==> src/rtl/start_sequence_ctrl_if.sv <==
`default_nettype none
// ============================================================================
// Module   : start_sequence_ctrl_if
// Brief    : Key/PRBS inputs and LED/display outputs of the start sequencer.
// Revision : 1.0 - initial release
// ============================================================================
interface start_sequence_ctrl_if #(
    parameter int N_LEDS  = 10,
    parameter int PRBS_W  = 8,
    parameter int REACT_W = 14
);
    logic                i_tick;
    logic                i_start;
    logic                i_press;
    logic [PRBS_W-1:0]   i_prbs;
    logic                o_prbsEn;
    logic [N_LEDS-1:0]   o_turnOnLED;
    logic                o_go;
    logic                o_busy;
    logic [REACT_W-1:0]  o_reactionMs;
    logic                o_valid;
    logic                o_falseStart;
    logic                o_timeout;
    logic [REACT_W-1:0]  o_bestMs;

    modport master (
        output i_tick, i_start, i_press, i_prbs,
        input  o_prbsEn, o_turnOnLED, o_go, o_busy, o_reactionMs,
               o_valid, o_falseStart, o_timeout, o_bestMs
    );

    modport slave (
        input  i_tick, i_start, i_press, i_prbs,
        output o_prbsEn, o_turnOnLED, o_go, o_busy, o_reactionMs,
               o_valid, o_falseStart, o_timeout, o_bestMs
    );
endinterface
`default_nettype wire

==> src/rtl/start_sequence_ctrl.sv <==
`default_nettype none
// ============================================================================
// Module   : start_sequence_ctrl
// Brief    : Reaction-game sequencer: LED countdown, random hold, reaction timing.
// Revision : 1.0 - initial release
// ============================================================================
module start_sequence_ctrl #(
    parameter int N_LEDS     = 10,
    parameter int STEP_TICKS = 100,
    parameter int PRBS_W     = 8,
    parameter int DELAY_MIN  = 500,
    parameter int REACT_W    = 14,
    parameter int REACT_MAX  = 9999
) (
    input  wire logic            i_clk,
    input  wire logic            i_rst,
    start_sequence_ctrl_if.slave bus
);
    localparam int c_led_w  = $clog2(N_LEDS + 1);
    localparam int c_step_w = (STEP_TICKS > 1) ? $clog2(STEP_TICKS) : 1;

    localparam logic [c_led_w-1:0]  c_led_last   = c_led_w'(N_LEDS - 1);
    localparam logic [c_step_w-1:0] c_step_last  = c_step_w'(STEP_TICKS - 1);
    localparam logic [15:0]         c_delay_min  = 16'(DELAY_MIN);
    localparam logic [REACT_W-1:0]  c_react_max  = REACT_W'(REACT_MAX);
    localparam logic [REACT_W-1:0]  c_react_last = REACT_W'(REACT_MAX - 1);

    typedef enum logic [2:0] {
        S_IDLE   = 3'd0,
        S_LIGHTS = 3'd1,
        S_HOLD   = 3'd2,
        S_GO     = 3'd3,
        S_RESULT = 3'd4
    } state_t;

    state_t               r_state,       w_state_nxt;
    logic [c_led_w-1:0]   r_led_cnt,     w_led_nxt;
    logic [c_step_w-1:0]  r_step_cnt,    w_step_nxt;
    logic [15:0]          r_dly,         w_dly_nxt;
    logic [REACT_W-1:0]   r_react_cnt,   w_react_nxt;
    logic [REACT_W-1:0]   r_reaction_ms, w_reaction_nxt;
    logic [REACT_W-1:0]   r_best_ms,     w_best_nxt;
    logic                 r_valid,       w_valid_nxt;
    logic                 r_false_start, w_false_nxt;
    logic                 r_timeout,     w_timeout_nxt;

    logic                 w_prbs_en;
    logic [N_LEDS-1:0]    w_leds;
    logic                 w_go;
    logic                 w_busy;

    always_ff @(posedge i_clk) begin
        if (i_rst) begin
            r_state       <= S_IDLE;
            r_led_cnt     <= '0;
            r_step_cnt    <= '0;
            r_dly         <= '0;
            r_react_cnt   <= '0;
            r_reaction_ms <= '0;
            r_best_ms     <= c_react_max;
            r_valid       <= 1'b0;
            r_false_start <= 1'b0;
            r_timeout     <= 1'b0;
        end else begin
            r_state       <= w_state_nxt;
            r_led_cnt     <= w_led_nxt;
            r_step_cnt    <= w_step_nxt;
            r_dly         <= w_dly_nxt;
            r_react_cnt   <= w_react_nxt;
            r_reaction_ms <= w_reaction_nxt;
            r_best_ms     <= w_best_nxt;
            r_valid       <= w_valid_nxt;
            r_false_start <= w_false_nxt;
            r_timeout     <= w_timeout_nxt;
        end
    end

    always_comb begin
        w_state_nxt    = r_state;
        w_led_nxt      = r_led_cnt;
        w_step_nxt     = r_step_cnt;
        w_dly_nxt      = r_dly;
        w_react_nxt    = r_react_cnt;
        w_reaction_nxt = r_reaction_ms;
        w_best_nxt     = r_best_ms;
        w_valid_nxt    = 1'b0;
        w_false_nxt    = r_false_start;
        w_timeout_nxt  = r_timeout;

        case (r_state)
            S_IDLE, S_RESULT: begin
                if (bus.i_start) begin
                    w_state_nxt   = S_LIGHTS;
                    w_led_nxt     = '0;
                    w_step_nxt    = '0;
                    w_false_nxt   = 1'b0;
                    w_timeout_nxt = 1'b0;
                end
            end
            S_LIGHTS: begin
                if (bus.i_press) begin
                    w_state_nxt = S_RESULT;
                    w_false_nxt = 1'b1;
                end else if (bus.i_tick) begin
                    if (r_step_cnt == c_step_last) begin
                        w_step_nxt = '0;
                        w_led_nxt  = r_led_cnt + 1'b1;
                        if (r_led_cnt == c_led_last) begin
                            w_state_nxt = S_HOLD;
                            w_dly_nxt   = c_delay_min + 16'(bus.i_prbs);
                        end
                    end else begin
                        w_step_nxt = r_step_cnt + 1'b1;
                    end
                end
            end
            S_HOLD: begin
                if (bus.i_press) begin
                    w_state_nxt = S_RESULT;
                    w_false_nxt = 1'b1;
                end else if (bus.i_tick) begin
                    // dly is at least 1 on entry, so it stops at 1 and never wraps
                    if (r_dly == 16'd1) begin
                        w_state_nxt = S_GO;
                        w_react_nxt = '0;
                    end else begin
                        w_dly_nxt = r_dly - 16'd1;
                    end
                end
            end
            S_GO: begin
                if (bus.i_press) begin
                    w_state_nxt    = S_RESULT;
                    w_reaction_nxt = r_react_cnt;
                    w_valid_nxt    = 1'b1;
                    if (r_react_cnt < r_best_ms) begin
                        w_best_nxt = r_react_cnt;
                    end
                end else if (bus.i_tick) begin
                    if (r_react_cnt == c_react_last) begin
                        w_state_nxt    = S_RESULT;
                        w_timeout_nxt  = 1'b1;
                        w_reaction_nxt = c_react_max;
                    end else begin
                        w_react_nxt = r_react_cnt + 1'b1;
                    end
                end
            end
            default: begin
                w_state_nxt = S_IDLE;
            end
        endcase

        w_prbs_en = (r_state == S_IDLE) || (r_state == S_LIGHTS) || (r_state == S_RESULT);
        w_go      = (r_state == S_GO);
        w_busy    = (r_state == S_LIGHTS) || (r_state == S_HOLD) || (r_state == S_GO);
        w_leds    = '0;
        if (r_state == S_LIGHTS) begin
            for (int i = 0; i < N_LEDS; i++) begin
                w_leds[i] = (r_led_cnt > c_led_w'(i));
            end
        end else if (r_state == S_HOLD) begin
            w_leds = '1;
        end
    end

    assign bus.o_prbsEn     = w_prbs_en;
    assign bus.o_turnOnLED  = w_leds;
    assign bus.o_go         = w_go;
    assign bus.o_busy       = w_busy;
    assign bus.o_reactionMs = r_reaction_ms;
    assign bus.o_valid      = r_valid;
    assign bus.o_falseStart = r_false_start;
    assign bus.o_timeout    = r_timeout;
    assign bus.o_bestMs     = r_best_ms;
endmodule
`default_nettype wire

==> src/flat_wrapper.sv <==
// flat-port wrapper written by rule: the top's interface ports become plain ports
module start_sequence_ctrl_flat 
#(
    parameter int N_LEDS     = 10,
    parameter int STEP_TICKS = 100,
    parameter int PRBS_W     = 8,
    parameter int DELAY_MIN  = 500,
    parameter int REACT_W    = 14,
    parameter int REACT_MAX  = 9999
)
  (i_clk, i_rst, bus_i_tick, bus_i_start, bus_i_press, bus_i_prbs, bus_o_prbsEn, bus_o_turnOnLED, bus_o_go, bus_o_busy, bus_o_reactionMs, bus_o_valid, bus_o_falseStart, bus_o_timeout, bus_o_bestMs);
  start_sequence_ctrl_if #(.N_LEDS(N_LEDS), .PRBS_W(PRBS_W), .REACT_W(REACT_W)) bus_i ();
  input  wire logic i_clk;
  input  wire logic i_rst;
  input wire logic [$bits(bus_i.i_tick)-1:0] bus_i_tick;
  input wire logic [$bits(bus_i.i_start)-1:0] bus_i_start;
  input wire logic [$bits(bus_i.i_press)-1:0] bus_i_press;
  input wire logic [$bits(bus_i.i_prbs)-1:0] bus_i_prbs;
  output wire logic [$bits(bus_i.o_prbsEn)-1:0] bus_o_prbsEn;
  output wire logic [$bits(bus_i.o_turnOnLED)-1:0] bus_o_turnOnLED;
  output wire logic [$bits(bus_i.o_go)-1:0] bus_o_go;
  output wire logic [$bits(bus_i.o_busy)-1:0] bus_o_busy;
  output wire logic [$bits(bus_i.o_reactionMs)-1:0] bus_o_reactionMs;
  output wire logic [$bits(bus_i.o_valid)-1:0] bus_o_valid;
  output wire logic [$bits(bus_i.o_falseStart)-1:0] bus_o_falseStart;
  output wire logic [$bits(bus_i.o_timeout)-1:0] bus_o_timeout;
  output wire logic [$bits(bus_i.o_bestMs)-1:0] bus_o_bestMs;
  assign bus_i.i_tick = bus_i_tick;
  assign bus_i.i_start = bus_i_start;
  assign bus_i.i_press = bus_i_press;
  assign bus_i.i_prbs = bus_i_prbs;
  assign bus_o_prbsEn = bus_i.o_prbsEn;
  assign bus_o_turnOnLED = bus_i.o_turnOnLED;
  assign bus_o_go = bus_i.o_go;
  assign bus_o_busy = bus_i.o_busy;
  assign bus_o_reactionMs = bus_i.o_reactionMs;
  assign bus_o_valid = bus_i.o_valid;
  assign bus_o_falseStart = bus_i.o_falseStart;
  assign bus_o_timeout = bus_i.o_timeout;
  assign bus_o_bestMs = bus_i.o_bestMs;
  start_sequence_ctrl #(.N_LEDS(N_LEDS), .STEP_TICKS(STEP_TICKS), .PRBS_W(PRBS_W), .DELAY_MIN(DELAY_MIN), .REACT_W(REACT_W), .REACT_MAX(REACT_MAX)) u_core (.i_clk(i_clk), .i_rst(i_rst), .bus(bus_i));
endmodule
==> config.mk <==
export PLATFORM = ihp-sg13g2
export DESIGN_NAME = start_sequence_ctrl_flat
export DESIGN_NICKNAME = d
export VERILOG_FILES = /design/src/rtl/start_sequence_ctrl_if.sv /design/src/rtl/start_sequence_ctrl.sv /design/src/flat_wrapper.sv
export SDC_FILE = /design/constraint.sdc
export NUM_CORES = 1
export LEC_CHECK = 0
export BUFFER_PORTS_ARGS = -buffer_cell sg13g2_buf_2
export CORE_MARGIN = 20
export CORE_UTILIZATION = 55
export DETAILED_ROUTE_END_ITERATION = 10
export PLACE_DENSITY = 0.87
export REMOVE_ABC_BUFFERS = 1
export SYNTH_ARGS = -nofsm -noshare
export SYNTH_HDL_FRONTEND = slang
export SYNTH_SLANG_ARGS = --single-unit
==> constraint.sdc <==
create_clock -name i_clk -period 3.15 [get_ports i_clk]
set_input_delay 0.315 -clock i_clk [delete_from_list [all_inputs] [get_ports i_clk]]
set_output_delay 0.315 -clock i_clk [all_outputs]
set_load 0.01 [all_outputs]
Yosys cells after proc, flatten, opt, wreduce, memory -nomap -nowiden
Index checks and enable logic that the tools add are counted.
{"block": "totals", "in_bits": 13, "ff_bits": 75, "elab_cells": 130, "latch_bits": 0, "out_inout_bits": 44, "memories": 0, "mem_bits_ro": 0, "ram_bits": 0}
{"block": "classes", "magnitude_cmp": 11, "n_reduce_logical": 24, "n_shift": 0, "bitwise_logic": 1, "n_mux": 50, "mul": 0, "add_sub_neg": 5, "n_eq_ne": 29, "div": 0}
{"op": "$mux 14", "n": 9}
{"op": "$mux 16", "n": 7}
{"op": "$mux 3", "n": 11}
{"op": "$pmux 16 s2", "n": 1}
{"op": "$mux 7", "n": 4}
{"op": "$pmux 14 s2", "n": 1}
{"op": "$mux 10", "n": 2}
{"op": "$ne 2x2->1 const B", "n": 9}
{"op": "$eq 16x1->1 const B", "n": 1}
{"op": "$gt 4x3->1 const B", "n": 4}
{"op": "$mux 4", "n": 4}
{"op": "$reduce_and 8->1", "n": 2}
{"op": "$sub 16x1->16 const B", "n": 1}
{"op": "$add 14x1->14 const B", "n": 1}
{"op": "$eq 14x14->1 const B", "n": 1}
{"op": "$lt 14x14->1", "n": 1}
{"op": "$pmux 7 s2", "n": 1}
{"op": "$reduce_bool 2->1", "n": 7}
{"op": "$ne 3x2->1 const B", "n": 4}
{"op": "$pmux 3 s4", "n": 1}
{"op": "$add 9x8->10 const A", "n": 1}
{"op": "$ne 2x1->1 const B", "n": 5}
{"op": "$reduce_and 5->1", "n": 2}
{"op": "$ne 3x3->1 const B", "n": 3}
{"op": "other kinds (20)", "n": 37}

Longest topological paths before layout
Gate-level depths: netlist of the first run.
{"block": "logic_depth", "word_depth": 6, "ltp_mapped": 11, "ltp_nobuf": 7}

Worst setup path after synthesis of the first run
No wires, ideal clock.
{"block": "synth_timing", "kind": "input-to-reg", "startpoint": "input bus_i_press", "endpoint": "register u_core.r_best_ms[9] (netlist: u_core.bus.o_bestMs[9])", "path_buffers": 2, "stages": 8, "t_required_ps": 3028, "slack_ps": 1756, "arrival_ps": 1272, "path_cell_list": "buf_1 and2_1 nand2_2 a21oi_1 inv_1 a21oi_1 buf_2 mux2_1"}
{"block": "synth_via", "elab_chain_len": 1}
{"item": "from (decl)", "line": "flat_wrapper.sv:17", "rtl": "input wire logic [$bits(bus_i.i_press)-1:0] bus_i_press;"}
{"item": "$reduce_and 3->1 (no line)"}
{"item": "to (signal assigned)", "line": "start_sequence_ctrl.sv:60", "rtl": "r_best_ms <= c_react_max;"}
{"item": "to (signal assigned)", "line": "start_sequence_ctrl.sv:71", "rtl": "r_best_ms <= w_best_nxt;"}
{"item": "to (decl)", "line": "start_sequence_ctrl.sv:42", "rtl": "logic [REACT_W-1:0] r_best_ms, w_best_nxt;"}
No other way between the ends.
A chain may end at the register's enable or synchronous reset.

Worst setup path after layout of the first run
{"block": "layout_timing", "startpoint": "register u_core.r_state[1]", "endpoint": "output bus_o_turnOnLED[9]"}
{"block": "layout_via", "elab_chain_len": 3}
{"item": "from (decl)", "line": "start_sequence_ctrl.sv:36", "rtl": "state_t r_state, w_state_nxt;"}
{"item": "from (signal assigned)", "line": "start_sequence_ctrl.sv:65", "rtl": "r_state <= w_state_nxt;"}
{"item": "$eq 3x2->1", "line": "start_sequence_ctrl.sv:162", "rtl": "end else if (r_state == S_HOLD) begin"}
{"item": "$mux 10", "line": "start_sequence_ctrl.sv:162"}
{"item": "$mux 10 *", "line": "start_sequence_ctrl.sv:158", "rtl": "if (r_state == S_LIGHTS) begin"}
{"item": "to (decl)", "line": "flat_wrapper.sv:20", "rtl": "output wire logic [$bits(bus_i.o_turnOnLED)-1:0] bus_o_turnOnLED;"}
Every way passes the cells marked *; elsewhere a longest branch is shown, timed or not.

==> impl_summary.txt, run 1 <==
----------------------------------------------------
[Status]
  Outcome ... complete, but fails checks
  Failing checks ... fanout limit

[Critical path]
  Endpoint required time on the critical path ... 2.83 ns
  Crit path capture type ... primary output
  R2R depth ... 7
  Crit-path cells ... nor2b_1 -> nand2_1 -> buf_1 -> a21oi_1 -> buf_2
  Data arrival time of the critical path ... 1.61 ns
  Worst Path Max Fanout ... 8
  Setup Crit Path Kind ... reg -> out
  Cell at the slowest stage of the critical path ... sg13g2_nor2b_1
  CP startpoint kind ... register
  Delay of the slowest critical-path stage ... 0.32 ns

[Clocking]
  CTS Root Buffer Type ... sg13g2_buf_4
  Setup bufs post-CTS ... 0
  Post-CTS sizing ... 0
  TritonCTS clock tree ... built
  Number of H-tree levels ... 4
  Worst-path clk slew ... 0.03 ns
  Skew-Pair Late Insertion Delay ... 0.34 ns
  CTS Buffer Depth ... 2
  Count of hold buffers inserted by post-cts repair ... 0
  Sink Count ... 75
  Clock buffer count from CTS ... 17

[GRT]
  Via count of the first global-routing pass ... 4148
  Wire length of the first global-routing pass ... 25.88 mm
  Pin count of the biggest net entering global routing ... 17
  Total global routing track utilization ... 7.938%
  Leftover overflow at the end of global routing ... 0
  Initial antenna violation count ... 0

[STA]
  Final hold slack ... 0.1697 ns
  Unrepaired setup endpoints after global routing ... false
  Slew Viols, Final ... 0
  Final number of setup-violating endpoints ... 0
  Final hold violation count ... 0
  Clock Skews ... 0.005950 ns
  Pins over their fanout limit ... 1
  Final cycle utilization of the critical path ... 60.98%
  Fmax achieved ... 0.5206 GHz
  Shortest period the worst path allows ... 1.921 ns
  Total Negative Setup Slacks ... 0 ns
  Worst slew slack as a fraction of its limit ... 82.31%
  Transition time at the pin with the least slew margin ... 0.4435 ns

[Power and ir drop]
  Power density over cell area ... 210.8 nW/µm²
  VDD IR-drop max ... 0.003151 V
  Leakage ... 376.4 nW

[Drt]
  Post-DRT Antenna Nets ... 0
  Wirelength per Cell ... 22.55 µm
  Number of design-rule violations left by the first detailed-router iteration ... 253
  Count of vias placed by the detailed router ... 4408
  Number of detailed-route iterations in the first pass ... 5
  Number of design rule violations left after detail routing ... 0
  Vias per inst ... 6.047
  Final Routed Wirelength ... 16.44 mm

[Floorplanning]
  Tap cells ... 0
  DIE AREA ... 27430 µm²
  Initial core utilization ... 57.28%
  Width of the die ... 165.6 µm
  Num rows ... 32
  Die Span Y ... 165.6 µm
  Standard cell core area ... 15150 µm²
  IO Count ... 57

[Cells and area]
  Fraction of final layout cells with drive strength greater than 1 ... 12.07%
  Diodes inserted ... 0
  Most used cells in the layout excluding fill and tap cells ... 75 x sg13g2_dfrbpq_1, 75 x sg13g2_tiehi, 56 x sg13g2_a21oi_1, 56 x sg13g2_buf_2, 47 x sg13g2_nand2_1
  Final net count ... 739
  Layout area overhead ... 13.75%
  Fill cell total of the finished layout ... 785

[Placement]
  Global placement routability congestion ... 0.5353
  Final HPWL DP ... 12.80 mm
  Number of input and output port buffers inserted ... 56

[Synth]
  Synth unique cells ... 37
  Count of state elements after synthesis ... 75
  Top FF cell, synth ... sg13g2_dfrbpq_1
  Synth warn ... 1
  Cells after Synth ... 582
  Total standard cell area after synthesis ... 8680 µm²
  Synthesized area divided by synthesized cell count ... 14.91 µm²
  Fraction of the yosys area taken by sequential cells ... 42.33%

[Hold path]
  Number of cells on the worst hold path ... 2
  Worst min-delay path class ... in -> reg

[Job]
  Maximum capacitance violations ... 0

----------------------------------------------------
-- cell usage after synthesis (2+ instances only) --
master / n / area, µm²
sg13g2_or3_1: 3 / 38.10
sg13g2_inv_1: 25 / 136.1
sg13g2_buf_1: 25 / 181.4
sg13g2_o21ai_1: 43 / 390.1
sg13g2_or2_1: 24 / 217.7
sg13g2_xnor2_1: 11 / 159.7
sg13g2_dfrbpq_1: 75 / 3674
sg13g2_buf_8: 9 / 212.3
sg13g2_nand4_1: 10 / 108.9
sg13g2_nand3_1: 29 / 263.1
sg13g2_xor2_1: 8 / 116.1
sg13g2_nor4_2: 2 / 43.55
sg13g2_nor4_1: 14 / 152.4
sg13g2_a221oi_1: 10 / 145.2
sg13g2_nand2b_1: 24 / 217.7
sg13g2_nor2b_1: 28 / 254.0
sg13g2_nand2_1: 47 / 341.1
sg13g2_mux2_1: 15 / 272.2
sg13g2_buf_2: 11 / 99.79
sg13g2_a21o_1: 10 / 127.0
sg13g2_a21oi_1: 56 / 508.0
sg13g2_and2_1: 19 / 172.4
sg13g2_and4_1: 2 / 29.03
sg13g2_a21oi_2: 9 / 130.6
sg13g2_buf_4: 4 / 58.06
sg13g2_nor3_1: 10 / 90.72
sg13g2_or4_1: 6 / 87.09
sg13g2_nor2_1: 44 / 319.3
-- layout make-up --
| type | count | area [µm²] | share of cell area [%] |
|---|---|---|---|
| multi-input combinational | 430 | 4255 | 43.09 |
| clock buffer | 17 | 391.9 | 3.969 |
| clock inverter | 5 | 27.22 | 0.2756 |
| inverter | 26 | 147.0 | 1.488 |
| sequential | 75 | 3674 | 37.21 |
| timing repair buffer | 101 | 834.6 | 8.453 |
| tie | 75 | 544.3 | 5.513 |
-- state kept, by name, indices dropped and copies added (netlist names) --
register                 flops
u_core.bus.o_falseStart      1
u_core.r_dly                16
u_core.r_react_cnt          14
u_core.r_led_cnt             4
u_core.bus.o_reactionMs     14
u_core.bus.o_valid           1
u_core.bus.o_timeout         1
u_core.r_step_cnt            7
u_core.bus.o_bestMs         14
u_core.r_state               3
-- kinds of logic after synthesis --
family          share of synthesized area (%)
simple gates                            27.59
compound gates                          15.11
buf+inv                                 8.570
flops                                   42.33
xor+xnor                                3.177
mux                                     3.135
other cells                           0.08361
-- where the power goes --
part,switching (mW),internal (mW)
Sequential,0.00692,1.29
Combinational,0.0971,0.0493
Clock,0.252,0.388
-- path summary, 6_finish.rpt --
kind | from | to | slack [ns]
min | i_rst | u_core.r_led_cnt[0]$_SDFFE_PP0P_ | 0.17
min reg2reg | u_core.bus.o_falseStart$_SDFFE_PP0P_ | u_core.bus.o_falseStart$_SDFFE_PP0P_ | 0.29
max reg2reg | u_core.r_state[1]$_SDFFE_PP0P_ | u_core.r_react_cnt[4]$_SDFFE_PP0P_ | 1.32
max | u_core.r_state[1]$_SDFFE_PP0P_ | bus_o_turnOnLED[9] | 1.23
-- per-stage QoR --
step           instance area, µm²  worst slack [ns]  total power [mW]  utilization [%]  cells
3_5_place_dp                 9455             1.324             1.451            62.39    707
6_report                     9874             1.229             2.081            65.16    729
4_1_cts                      9874             1.227             2.094            65.16    729
3_3_place_gp                 9455             1.401             1.445            62.39    707
2_1_floorplan                8620             1.182             1.395                -    606
5_1_grt                      9874             1.097             2.149            65.16    729
-- layer usage --
layer	wire (µm)	global-route usage [%]	vias up
Metal1	-	-	2254
Metal2	8901	21.12	1995
Metal3	6757	11.73	159
Metal4	777	0.03259	0
Metal5	0	0	-
-- critical path: cells and delay by family (launching register included) --
family,cells,cell delay [ns]
buffers and inverters,2,0.31
AOI/OAI and AO/OA,1,0.10
DFF,1,0.24
and+or+nand+nor,2,0.62
Power figures use the tool's default switching activity.
==> run 2: changes to the inputs <==
clock period = 1.95 ns   (was 3.15 ns; I/O delays follow)
==> run 2 against run 1 <==
Against the previous run:
- the run still ends with fanout limit unresolved
- critical path depth increased by 3
- final area rose by 0.15%
- sequential cell count stayed put
- wire length grew 2.0%
- sequential share of layout area is 0.055 points lower
- worst hold slack worse by 0.11 ns
- clock skew shrank 0.0012 ns
- first-iteration DRC count fell by 1.2%
- clock power rose by 62%
- critical endpoint is now u_core.r_react_cnt[2]$_SDFFE_PP0P_
- highest routed layer unchanged
==> impl_summary.txt, run 2 (synthesis results as in run 1) <==
----------------------------------------------------
[Floorplanning]
  IO Count ... 57
  Die Span Y ... 165.6 µm
  Width of the die ... 165.6 µm
  DIE AREA ... 27430 µm²
  Standard cell core area ... 15150 µm²
  Tap cells ... 0
  Initial core utilization ... 57.28%
  Num rows ... 32

[Cells and area]
  Fill cell total of the finished layout ... 787
  Area of the multi-input gates ... 4255 µm²
  Final net count ... 741
  Non-Filler Instances ... 731
  Layout area overhead ... 13.92%
  Sequential standard cell area ... 3674 µm²
  Diodes inserted ... 0
  Final instance area ... 9888 µm²
  Fraction of final layout cells with drive strength greater than 1 ... 12.04%
  Most used cells in the layout excluding fill and tap cells ... 75 x sg13g2_dfrbpq_1, 75 x sg13g2_tiehi, 56 x sg13g2_a21oi_1, 56 x sg13g2_buf_2
  Register ranked first by flip-flop count ... u_core.r_dly
  Number of flip-flops under the largest register name ... 16
  Finished Core Util ... 65.25%

[Drt]
  Final Routed Wirelength ... 16.76 mm
  Post-DRT Antenna Nets ... 0
  Number of design-rule violations left by the first detailed-router iteration ... 250
  WL Metal2 ... 8.908 mm
  Count of vias placed by the detailed router ... 4368
  Top layer in use ... Metal4
  Number of detailed-route iterations in the first pass ... 4
  Metal3 routed wirelength ... 6.885 mm
  Vias per inst ... 5.975
  Wirelength per Cell ... 22.93 µm
  Number of design rule violations left after detail routing ... 0
  Sum of Metal4 wire segment lengths after detailed routing ... 966 µm

[Status]
  Outcome ... complete, but fails checks
  Failing checks ... fanout limit

[Power and ir drop]
  Power consumption ... 3.366 mW
  Power density over cell area ... 340.4 nW/µm²
  VDD IR-drop max ... 0.01284 V
  Leakage ... 376.7 nW

[STA]
  Transition time at the pin with the least slew margin ... 0.3282 ns
  Fmax achieved ... 0.5694 GHz
  Unrepaired setup endpoints after global routing ... false
  Shortest period the worst path allows ... 1.756 ns
  Pins over their fanout limit ... 1
  Slew Viols, Final ... 0
  Minimum setup slack in the final design ... 0.1938 ns
  Total Negative Setup Slacks ... 0 ns
  Clock Skews ... 0.004748 ns
  Final hold slack ... 0.06401 ns
  Worst slew slack as a fraction of its limit ... 86.91%
  Final number of setup-violating endpoints ... 0
  Final hold violation count ... 0
  Final cycle utilization of the critical path ... 90.06%

[Critical path]
  Cell at the slowest stage of the critical path ... sg13g2_buf_1
  Worst reg2reg setup slack ... 0.19 ns
  Endpoint required time on the critical path ... 2.16 ns
  Worst Path Max Fanout ... 8
  CP startpoint kind ... register
  Delay of the slowest critical-path stage ... 0.28 ns
  Crit-path cells ... nand3_1 -> or4_1 -> o21ai_1 -> buf_1 -> buf_1 -> a21oi_2 -> xnor2_1 -> nor2_1
  CP Launch Point ... u_core.r_react_cnt[10]$_SDFFE_PP0P_
  Setup Crit Path Kind ... reg -> reg
  Crit path capture type ... register
  Data arrival time of the critical path ... 1.97 ns
  RR Startpoint ... u_core.r_react_cnt[10]$_SDFFE_PP0P_
  Cell repeated most along the worst path ... sg13g2_buf_1

[Hold path]
  Startpoint of the lowest-slack hold path ... i_rst
  Worst min-delay path class ... in -> reg

[Placement]
  Number of input and output port buffers inserted ... 56
  Pre-CTS setup slack ... 0.2481 ns
  Final HPWL DP ... 12.96 mm
  Placed cells ... 709
  Global placement routability congestion ... 0.5438
  Placed instance area ... 9469 µm²

[Clocking]
  Count of hold buffers inserted by post-cts repair ... 0
  CTS Root Buffer Type ... sg13g2_buf_4
  Setup bufs post-CTS ... 0
  Sink Count ... 75
  CTS Buffer Depth ... 2
  Number of H-tree levels ... 4
  Worst-path clk slew ... 0.03 ns
  Post-CTS sizing ... 0
  Clock buffer count from CTS ... 17
  Skew-Pair Late Insertion Delay ... 0.33 ns
  TritonCTS clock tree ... built

[GRT]
  Total global routing track utilization ... 8.235%
  Initial antenna violation count ... 0
  Via count of the first global-routing pass ... 4277
  Pin count of the biggest net entering global routing ... 17
  Wire length of the first global-routing pass ... 27.01 mm
  Leftover overflow at the end of global routing ... 0

[Job]
  Maximum capacitance violations ... 0

----------------------------------------------------
run 2: changes by cell type in the layout (fill, tap and decap cells not counted), sizes merged:
cell,delta
buf,+2
run 2: cell type report:
type,count,area share (%)
Multi-Input combinational cell,430,43.03
Sequential cell,75,37.16
Timing Repair Buffer,103,8.587
Tie cell,75,5.505
Clock buffer,17,3.963
Inverter,26,1.486
Clock inverter,5,0.2752
run 2: power breakdown:
| group | internal (mW) | switching (mW) |
|---|---|---|
| registers | 2.08 | 0.0114 |
| logic | 0.0790 | 0.157 |
| clock network | 0.625 | 0.413 |
| total | 2.78 | 0.581 |
run 2: worst max-delay path: cells and delay by family, from the launching register on:
kind            cells  cell delay, ns
compound gates      2            0.32
simple gates        3            0.55
buf+inv             2            0.44
xor+xnor            1            0.10
flops               1            0.24
run 2: path summary, 6_finish.rpt:
check,depth (start not counted),end
hold / removal,2,u_core.r_dly[10]$_SDFFE_PP0P_
setup reg to reg,8,u_core.r_react_cnt[2]$_SDFFE_PP0P_
hold reg to reg,2,u_core.bus.o_reactionMs[0]$_SDFFE_PP0P_
setup / recovery,8,u_core.r_react_cnt[2]$_SDFFE_PP0P_
run 2: routing by layer:
metal / track usage (%) / up-vias
Metal1: - / 2257
Metal2: 21.92 / 1950
Metal3: 11.99 / 161
Metal4: 0.2608 / 0
Metal5: 0 / -
==> run 3: changes to the inputs <==
CTS_BUF_LIST = sg13g2_buf_8   (was default)
==> run 3 against run 2 <==
Against the previous run:
- the flow still finishes with violations (fanout limit)
- via count increased by 0.23%
- count of clock-buffer cells in the layout unchanged
- sequential cell count unchanged
- largest power group unchanged
- register-to-register slack about the same
- setup slack improved by 0.0023 ns
- combinational power about the same
==> impl_summary.txt, run 3 (synthesis results as in run 1) <==
----------------------------------------------------
[Status]
  Outcome ... complete, but fails checks
  Failing checks ... fanout limit

[Power and ir drop]
  VDD IR-drop max ... 0.01283 V
  Leakage ... 376.6 nW
  Power density over cell area ... 341.9 nW/µm²

[Clocking]
  Skew-Pair Late Insertion Delay ... 0.22 ns
  Count of hold buffers inserted by post-cts repair ... 0
  Sink Count ... 75
  Clock buffer count from CTS ... 17
  TritonCTS clock tree ... built
  CTS Root Buffer Type ... sg13g2_buf_8
  Worst-path clk slew ... 0.03 ns
  Post-CTS sizing ... 0
  CTS Buffer Depth ... 2
  Setup bufs post-CTS ... 0
  Number of H-tree levels ... 4

[Floorplanning]
  IO Count ... 57
  Initial core utilization ... 57.28%
  Width of the die ... 165.6 µm
  Tap cells ... 0
  DIE AREA ... 27430 µm²
  Die Span Y ... 165.6 µm
  Num rows ... 32
  Standard cell core area ... 15150 µm²

[STA]
  Shortest period the worst path allows ... 1.754 ns
  Final hold slack ... 0.1754 ns
  Minimum setup slack in the final design ... 0.1961 ns
  Final number of setup-violating endpoints ... 0
  Slew Viols, Final ... 0
  Clock Skews ... 0.004099 ns
  Transition time at the pin with the least slew margin ... 0.3304 ns
  Fmax achieved ... 0.5701 GHz
  Total Negative Setup Slacks ... 0 ns
  Final cycle utilization of the critical path ... 89.95%
  Unrepaired setup endpoints after global routing ... false
  Pins over their fanout limit ... 1
  Worst slew slack as a fraction of its limit ... 86.82%
  Final hold violation count ... 0

[Drt]
  Number of design-rule violations left by the first detailed-router iteration ... 238
  Number of detailed-route iterations in the first pass ... 4
  Count of vias placed by the detailed router ... 4378
  WL Metal2 ... 9.082 mm
  Final Routed Wirelength ... 16.85 mm
  Metal3 routed wirelength ... 6.946 mm
  Vias per inst ... 5.989
  Sum of Metal4 wire segment lengths after detailed routing ... 816 µm
  Number of design rule violations left after detail routing ... 0
  Wirelength per Cell ... 23.04 µm
  Post-DRT Antenna Nets ... 0

[Critical path]
  Delay of the slowest critical-path stage ... 0.28 ns
  Worst Path Max Fanout ... 8
  Crit path capture type ... register
  CP top delay family ... simple AND/OR/NAND/NOR gates
  Setup Crit Path Kind ... reg -> reg
  Count of buffer and inverter cells on the critical path ... 2
  Cell at the slowest stage of the critical path ... sg13g2_buf_1
  Endpoint required time on the critical path ... 2.05 ns
  Data arrival time of the critical path ... 1.86 ns
  Crit-path cells ... nand3_1 -> or4_1 -> o21ai_1 -> buf_1 -> buf_1 -> a21oi_2 -> xnor2_1 -> nor2_1
  CP startpoint kind ... register
  Cell repeated most along the worst path ... sg13g2_buf_1

[Placement]
  Final HPWL DP ... 12.96 mm
  Placed instance area ... 9469 µm²
  Number of input and output port buffers inserted ... 56
  Pre-CTS setup slack ... 0.2481 ns
  Global placement routability congestion ... 0.5438

[Cells and area]
  Layout area overhead ... 14.03%
  Number of flip-flops under the largest register name ... 16
  Register ranked first by flip-flop count ... u_core.r_dly
  Diodes inserted ... 0
  Final net count ... 741
  Most used cells in the layout excluding fill and tap cells ... 75 x sg13g2_dfrbpq_1, 75 x sg13g2_tiehi, 56 x sg13g2_a21oi_1, 56 x sg13g2_buf_2
  Final instance area ... 9898 µm²
  Fill cell total of the finished layout ... 785
  Fraction of final layout cells with drive strength greater than 1 ... 12.04%

[GRT]
  Initial antenna violation count ... 0
  Wire length of the first global-routing pass ... 27.04 mm
  Total global routing track utilization ... 8.278%
  Pin count of the biggest net entering global routing ... 17
  Leftover overflow at the end of global routing ... 0
  Via count of the first global-routing pass ... 4279

[Job]
  Maximum capacitance violations ... 0

[Hold path]
  Worst min-delay path class ... in -> reg

----------------------------------------------------
## run 3: cell count changes in the layout (fill, tap and decap cells not counted)
cell          delta
sg13g2_buf_4     -1
sg13g2_buf_8     +1
## run 3: final timing paths
check / to / startpoint / cells past startpoint / slack [ns]
worst min-delay path: u_core.r_dly[10]$_SDFFE_PP0P_ / i_rst / 2 / 0.18
worst max-delay path: u_core.r_react_cnt[2]$_SDFFE_PP0P_ / u_core.r_react_cnt[10]$_SDFFE_PP0P_ / 8 / 0.20
worst min register to register: u_core.bus.o_reactionMs[0]$_SDFFE_PP0P_ / u_core.bus.o_reactionMs[0]$_SDFFE_PP0P_ / 2 / 0.28
worst max register to register: u_core.r_react_cnt[2]$_SDFFE_PP0P_ / u_core.r_react_cnt[10]$_SDFFE_PP0P_ / 8 / 0.20
## run 3: final cells by class
cell class / count / area, µm² / area share [%]
Multi-Input combinational cell: 430 / 4255 / 42.99
Sequential cell: 75 / 3674 / 37.12
Timing Repair Buffer: 103 / 849.1 / 8.579
Tie cell: 75 / 544.3 / 5.500
Clock buffer: 17 / 401.0 / 4.051
Inverter: 26 / 147.0 / 1.485
Clock inverter: 5 / 27.22 / 0.2750
## run 3: where the power goes
part / total [mW] / internal [mW] / switching, mW
combinational: 0.237 / 0.0790 / 0.158
clock: 1.05 / 0.641 / 0.412
sequential: 2.09 / 2.08 / 0.0114
total: 3.38 / 2.80 / 0.582
## run 3: through the flow
step | std cells | utilization [%] | total power [mW]
2_1_floorplan | 606 | - | 2.253
3_3_place_gp | 709 | 62.49 | 2.335
3_5_place_dp | 709 | 62.49 | 2.342
4_1_cts | 731 | 65.31 | 3.398
5_1_grt | 731 | 65.31 | 3.486
6_report | 731 | 65.31 | 3.384
## run 3: routing by layer
layer / global-route usage (%) / part of all wire (%) / vias up
Metal5: 0 / 0 / -
Metal4: 0.2608 / 4.8 / 0
Metal3: 12.03 / 41 / 148
Metal2: 22.07 / 54 / 1970
Metal1: - / - / 2260
